`src/rtl/snax_csr_rmw_bridge.sv`:
```
// Snitch accelerator CSR offload -> streamer CSR port bridge.
// Decodes CSRRW/S/C(I), runs the read/modify/write sequence and returns the old value.
module snax_csr_rmw_bridge #(
  parameter logic [11:0] CsrBase = 12'h3C0,
  parameter int unsigned NumCsr  = 32,
  parameter int unsigned IdWidth = 5
) (
  input  logic               clk_i,
  input  logic               rst_ni,
  input  logic               snax_qvalid_i,
  output logic               snax_qready_o,
  input  logic [31:0]        snax_req_op_i,
  input  logic [31:0]        snax_req_arga_i,
  input  logic [IdWidth-1:0] snax_req_id_i,
  output logic               snax_pvalid_o,
  input  logic               snax_pready_i,
  output logic [31:0]        snax_resp_data_o,
  output logic [IdWidth-1:0] snax_resp_id_o,
  output logic               snax_resp_error_o,
  output logic [31:0]        io_csr_req_bits_data_o,
  output logic [31:0]        io_csr_req_bits_addr_o,
  output logic               io_csr_req_bits_write_o,
  output logic               io_csr_req_valid_o,
  input  logic               io_csr_req_ready_i,
  input  logic               io_csr_rsp_valid_i,
  output logic               io_csr_rsp_ready_o,
  input  logic [31:0]        io_csr_rsp_bits_data_i,
  output logic               busy_o
);

  typedef enum logic [2:0] {IDLE, RD_REQ, RD_WAIT, WR_REQ, RESP} state_e;

  state_e r_state, w_state_nxt;

  logic [31:7]        r_op;
  logic [31:0]        r_arga;
  logic [31:0]        r_old;
  logic [IdWidth-1:0] r_id;
  logic               r_err;

  // Decode the live request while idle so the accept cycle can already pick the path.
  logic [31:7] w_op;
  logic [31:0] w_arga;
  assign w_op   = (r_state == IDLE) ? snax_req_op_i[31:7] : r_op;
  assign w_arga = (r_state == IDLE) ? snax_req_arga_i     : r_arga;

  logic w_unused;
  assign w_unused = ^snax_req_op_i[6:0];

  logic [11:0] w_csr, w_idx;
  logic [2:0]  w_f3;
  logic [4:0]  w_rd, w_rs1;
  logic        w_in_range, w_is_rw, w_is_rc, w_is_ro;
  logic        w_need_rd, w_need_wr, w_need_resp, w_acc;
  logic [31:0] w_operand, w_new;

  assign w_csr      = w_op[31:20];
  assign w_rs1      = w_op[19:15];
  assign w_f3       = w_op[14:12];
  assign w_rd       = w_op[11:7];
  assign w_idx      = w_csr - CsrBase;
  assign w_in_range = (w_csr >= CsrBase) && ({20'd0, w_idx} < NumCsr);

  // f3[1:0] == 00 is not a CSR op: treated as a set with a zero operand, i.e. a pure read.
  assign w_is_rw   = (w_f3[1:0] == 2'b01);
  assign w_is_rc   = (w_f3[1:0] == 2'b11);
  assign w_is_ro   = (w_f3[1:0] == 2'b00);
  assign w_operand = w_is_ro ? 32'd0 : (w_f3[2] ? {27'd0, w_rs1} : w_arga);

  assign w_need_rd   = (w_rd != 5'd0) || !w_is_rw;
  assign w_need_wr   = w_is_rw || (!w_is_ro && (w_rs1 != 5'd0));
  assign w_need_resp = (w_rd != 5'd0);

  assign w_new = w_is_rw ? w_operand :
                 w_is_rc ? (r_old & ~w_operand) : (r_old | w_operand);

  assign w_acc = snax_qvalid_i && (r_state == IDLE);

  always_ff @(posedge clk_i or negedge rst_ni) begin
    if (!rst_ni) r_state <= IDLE;
    else         r_state <= w_state_nxt;
  end

  always_comb begin
    w_state_nxt = r_state;
    case (r_state)
      IDLE: if (w_acc) begin
        if (!w_in_range)    w_state_nxt = w_need_resp ? RESP : IDLE;
        else if (w_need_rd) w_state_nxt = RD_REQ;
        else                w_state_nxt = WR_REQ;
      end
      RD_REQ:  if (io_csr_req_ready_i) w_state_nxt = RD_WAIT;
      RD_WAIT: if (io_csr_rsp_valid_i)
                 w_state_nxt = w_need_wr ? WR_REQ : (w_need_resp ? RESP : IDLE);
      WR_REQ:  if (io_csr_req_ready_i) w_state_nxt = w_need_resp ? RESP : IDLE;
      RESP:    if (snax_pready_i) w_state_nxt = IDLE;
      default: w_state_nxt = IDLE;
    endcase
  end

  always_comb begin
    snax_qready_o           = 1'b0;
    snax_pvalid_o           = 1'b0;
    snax_resp_data_o        = '0;
    snax_resp_id_o          = '0;
    snax_resp_error_o       = 1'b0;
    io_csr_req_valid_o      = 1'b0;
    io_csr_req_bits_write_o = 1'b0;
    io_csr_req_bits_addr_o  = '0;
    io_csr_req_bits_data_o  = '0;
    io_csr_rsp_ready_o      = 1'b0;
    case (r_state)
      IDLE:    snax_qready_o = 1'b1;
      RD_REQ: begin
        io_csr_req_valid_o     = 1'b1;
        io_csr_req_bits_addr_o = {20'd0, w_idx};
      end
      RD_WAIT: io_csr_rsp_ready_o = 1'b1;
      WR_REQ: begin
        io_csr_req_valid_o      = 1'b1;
        io_csr_req_bits_write_o = 1'b1;
        io_csr_req_bits_addr_o  = {20'd0, w_idx};
        io_csr_req_bits_data_o  = w_new;
      end
      RESP: begin
        snax_pvalid_o     = 1'b1;
        snax_resp_data_o  = r_old;
        snax_resp_id_o    = r_id;
        snax_resp_error_o = r_err;
      end
      default: ;
    endcase
  end

  assign busy_o = (r_state != IDLE);

  // Request fields are held in r_* for the whole sequence, keeping the CSR request stable.
  always_ff @(posedge clk_i or negedge rst_ni) begin
    if (!rst_ni) begin
      r_op   <= '0;
      r_arga <= '0;
      r_id   <= '0;
      r_err  <= 1'b0;
      r_old  <= '0;
    end else if (w_acc) begin
      r_op   <= snax_req_op_i[31:7];
      r_arga <= snax_req_arga_i;
      r_id   <= snax_req_id_i;
      r_err  <= !w_in_range;
      r_old  <= '0;
    end else if ((r_state == RD_WAIT) && io_csr_rsp_valid_i) begin
      r_old  <= io_csr_rsp_bits_data_i;
    end
  end

endmodule
```
`config.mk`:
```
export PLATFORM = asap7
export DESIGN_NAME = snax_csr_rmw_bridge
export DESIGN_NICKNAME = d
export VERILOG_FILES = /design/src/rtl/snax_csr_rmw_bridge.sv
export SDC_FILE = /design/constraint.sdc
export NUM_CORES = 1
export LEC_CHECK = 0
export BUFFER_PORTS_ARGS = -buffer_cell BUFx2_ASAP7_75t_R
export CORE_ASPECT_RATIO = 2
export CORE_UTILIZATION = 50
export CORNER = TC
export CTS_CLUSTER_SIZE = 16
export DETAILED_ROUTE_END_ITERATION = 16
export PLACE_DENSITY = 0.78
export SYNTH_ARGS = -nofsm -noshare
export SYNTH_HDL_FRONTEND = slang
export SYNTH_SLANG_ARGS = --single-unit
```
`constraint.sdc`:
```
# times in ps, capacitances in fF
create_clock -name clk_i -period 670 [get_ports clk_i]
set_clock_uncertainty 20 [all_clocks]
set_input_delay 33.5 -clock clk_i [delete_from_list [all_inputs] [get_ports clk_i]]
set_output_delay 33.5 -clock clk_i [all_outputs]
set_load 5 [all_outputs]
```
# Word level (Yosys, flattened, before mapping)
# Cells that the tools add are included.
# totals
out_inout_bits	108
word_cells	68
ff_bits	98
input_bits	107
# op_classes
n_reduce_logical	17
order_cmp	2
eq_ne	11
add_sub_neg	1
bitwise_logic	3
n_mux	28
# op_table
op	n
$mux 32	9
$and 32x32->32	1
$not 32->32	1
$or 32x32->32	1
$mux 25	1
$mux 3	8
$pmux 3 s5	1
$ge 12x10->1 const B	1
$lt 12x6->1 const B	1
$mux 12	1
$sub 12x10->12 const B	1
$ne 2x2->1 const B	5
$reduce_bool 5->1	2
$eq 3x2->1 const B	2
$mux 1	6
$mux 5	1
$reduce_and 5->1	1
$logic_and 1x1->1	4
$eq 3x1->1 const B	1
$eq 3x3->1 const B	1
$logic_not 1->1	3
$logic_not 3->1	1
$reduce_bool 3->1	1
$eq 2x1->1 const B	1
other kinds (6)	7

# Logic depth before layout (Yosys ltp)
# depth
depth_word	9
ltp_mapped	9
ltp_nobuf	7

# Worst setup path after synthesis
# No wires, ideal clock.
# synth_path
path_kind	reg2out
from	reg r_state[2]
to	out io_csr_req_bits_data_o[28]
stages_incl_launch_ff	9
arrival_ps	290.7
t_required_ps	616.5
path_buffers	3
setup_slack_ps	325.8
path_cell_list	DFFASRHQNx1 NAND3x2 BUFx6f AOI21x1 BUFx2 BUFx3 AO21x1 AOI21x1 OA21x2
# synth_between
elab_chain_len	9
word_cells_on_any_way	15
classes_between	eq/ne: 3; mux: 7; bitwise: 3; reduce/logical: 2
# synth_lines
element	line_no	text
start, declared	33	state_e r_state, w_state_nxt;
start signal, assigned	81	else r_state <= w_state_nxt;
$logic_not 3->1	44, 45	
$mux 32 or $mux 25 (tied branches)	45, 44	
$mux 32 or $logic_not 2->1 (tied branches)	68, 67	
$mux 32	68	assign w_operand = w_is_ro ? 32'd0 : (w_f3[2] ? {27'd0, w_rs1} : w_arga);
$not 32->32	75	w_is_rc ? (r_old & ~w_operand) : (r_old | w_operand);
$and 32x32->32	75	
$mux 32	75	
$mux 32	74	assign w_new = w_is_rw ? w_operand :
$mux 32 *	112	case (r_state)
end, declared	20	output logic [31:0] io_csr_req_bits_data_o,
# Mark *: on every way between the ends. The rest lies on a longest branch, timed or not.

# Worst setup path after layout
# layout_path
from	reg r_state[2]
to	out io_csr_req_bits_data_o[4]
# The elaborated chain is that of the path after synthesis.

==> results_dict.tcl <==
set metrics [dict create \
    status "completed" \
    dr.first_iter.drc_count 151 \
    ys_seq_elements 98 \
    setup.worst_path.start "r_state[2]$_DFFE_PN0P_" \
    grt_pass1_wl_mm 3.96 \
    crit_path_max_incr_delay_ps 111 \
    cp_max_fo 30 \
    core_um2 181 \
    detail_route.wl_per_cell_um 1.86 \
    pwr-share-seq_pct 29.1 \
    grt_max_degree 107 \
    dpl.hpwl_mm 1.63 \
    r2r-start "r_state[2]$_DFFE_PN0P_" \
    synth_top_area_share_pct 40.3 \
    fmax_mhz 1750 \
    die_area_um2 246 \
    fp-row-count 70 \
    synthXorXnorAreaFrac_pct 1.04 \
    htreeDepth 3 \
    portBuffers 187 \
    synthSimpleGateAreaFrac_pct 21.8 \
    synthAdderAreaFrac_pct 0 \
    cp_data_required_time_ps 617 \
    grt-ovfl-total 0 \
    p_int_uw 532 \
    n_antenna_cell 0 \
    cts_tree "done" \
    fp.dieW_um 11.6 \
    drv_slew 0 \
    power.share.clock_pct 9.4 \
    synth_compound_area_share_pct 27.6 \
    track_usage_pct 12.4 \
    avgSynthCellArea_um2 0.130 \
    finalSetupViolCount 0 \
    swShare_pct 45.2 \
    wirelength_mm 2.58 \
    p_per_area_nw_per_um2 7340 \
    hold_ws_ps 2.85 \
    hold_viol 0 \
    fin_crit_ps 570 \
    hold_buffers 220 \
    start_kind "register" \
    m3_usage_pct 28.0 \
    rsz0062_at_grt "no" \
    worstHoldPathCells 4 \
    drive_gt1_share_pct 46.1 \
    finalCritPeriodShare_pct 85.1 \
    slew_headroom_pct 20.8 \
    numClockSinks 98 \
    pwr-share-comb_pct 61.5 \
    cp.arrival_ps 516 \
    hold_class "input port to register" \
    cts_resized 0 \
    critical-path-slowest-cell "DFFASRHQNx1" \
    synthTopCellsByArea "DFFASRHQNx1, AO21x1, NOR2x1" \
    fin_setup_tns_ps 0 \
    switchingPower_uw 438 \
    vias_per_cell 6.35 \
    final_core_util_pct 73.2 \
    synth_most_common_cell "AO21x1" \
    m2_usage_pct 23.4 \
    crit_type "register to output port" \
    ys.flop_type "DFFASRHQNx1" \
    leakagePower_uw 0.0994 \
    drc 0 \
    drt_first_pass_iters 4 \
    syn_area_um2 92.2 \
    r2r_cells 8 \
    clk_pin_slew_ps 28 \
    worst_setup_path_end_kind "output port" \
    syn2layout_area_growth_pct 43.5 \
    irDropWorstVdd_v 0.00317 \
    synthCells 711 \
    cts_buffer_depth 2 \
    grt.busiest_layer "M3" \
    synth_top_area_cell "DFFASRHQNx1" \
    yosys.cell_types.count 37 \
    drtAntennaViolNets 0 \
    ios 215 \
    synth_seq_area_share_pct 40.3 \
    place_inst 1084 \
    nets 1350 \
    worst_slew_pin_slew_ps 254 \
    start_util_pct 51.0 \
    min_from "snax_req_op_i[17]" \
    clock_latency_ps 67 \
    root_buffer "BUFx4" \
    yosysWarnings 1 \
    synth_common_cells "AO21x1, NOR2x1, DFFASRHQNx1, BUFx2, INVx1" \
    die_y_um 21.2 \
    cts-buffers-inserted 9 \
    m4_usage_pct 3.13 \
    finalNonFillerCells 1385 \
    path_cells "NAND3x2, AO21x2, BUFx3, OR2x2, AOI211x1, OA21x2, BUFx2" \
    maxCapViolations 0 \
    gp_congestion 0.567 \
    vias 8789 \
    postCtsSetupRepairBufs 0 \
    grt_pass1_vias 8345 \
    synth_comb_area_leader "compound AO/OA/AOI/OAI gates" \
    ys_async_sr_fraction_pct 100 \
]
[metrics by stage]
step,instance area (um2),total power [uW],setup slack (ps)
after floorplan,97.2,753,326
after global routing,132,1000,82.8
final,132,970,100
after detailed placement,110,798,169
after CTS,127,948,101
after global placement,110,790,142
[path summary, 6_finish.rpt]
kind                                        endpoint  slack [ps]
min                             r_op[17]$_DFFE_PN0P_           3
max                        io_csr_req_bits_data_o[4]         100
min reg2reg                     r_op[12]$_DFFE_PN0P_          49
min in group asynchronous     r_arga[26]$_DFFE_PN0P_           5
max in group asynchronous        r_id[0]$_DFFE_PN0P_         494
max reg2reg                     r_op[23]$_DFFE_PN0P_         116
[metal layers]
layer	wire length, um	part of all wire (%)
M2	765	30
M3	1410	55
M4	250	9.7
M5	150	5.8
M6	0	0
M7	2	0.078
[state kept, by name, indices dropped and copies added (netlist names)]
name,cells
r_err,1
r_op,25
r_state,3
r_id,5
r_old,32
r_arga,32
[area by class of cell]
| cell class | instances | area [um2] |
|---|---|---|
| clock buffer | 13 | 1.34 |
| timing repair buffer | 485 | 35.8 |
| fill | 880 | 48.4 |
| multi-input combinational | 481 | 46.5 |
| tie | 118 | 5.16 |
| sequential | 98 | 37.1 |
| inverter | 50 | 2.23 |
| tap | 140 | 4.08 |
[cell families after synthesis]
| group | Yosys count |
|---|---|
| and+or+nand+nor | 223 |
| DFF | 98 |
| AOI/OAI and AO/OA | 252 |
| other | 2 |
| xor gates and xnor gates | 6 |
| buffers and inverters | 130 |
[critical path, delay by kind of cell, from the launching register on]
kind / cells / cell delay (ps)
compound gates: 3 / 96
flops: 1 / 111
simple gates: 2 / 146
buf+inv: 2 / 91
[power groups by stage]
stage,Combinational (uW),Clock [uW],Sequential (uW)
floorplan,477,0,276
global placement,504,0,285
detailed placement,512,0,286
CTS,575,90.9,282
global route,622,95.3,286
finish,597,90.8,282
[cell usage in the layout, fill, tap and decap left out, drive strengths merged, types with 6 or more instances in the layout]
cell,Yosys,final
INV,50,50
TIELO,1,20
BUF,80,498
DFFASRHQN,98,98
OA21,37,37
AO21,134,134
AO32,32,32
AND3,39,39
NAND2,13,13
AND2,18,18
AND4,8,8
AOI211,6,6
AOI21,31,31
OR3,6,6
TIEHI,1,98
NOR2,130,130
No activity file was read; power rests on OpenSTA's default activity.
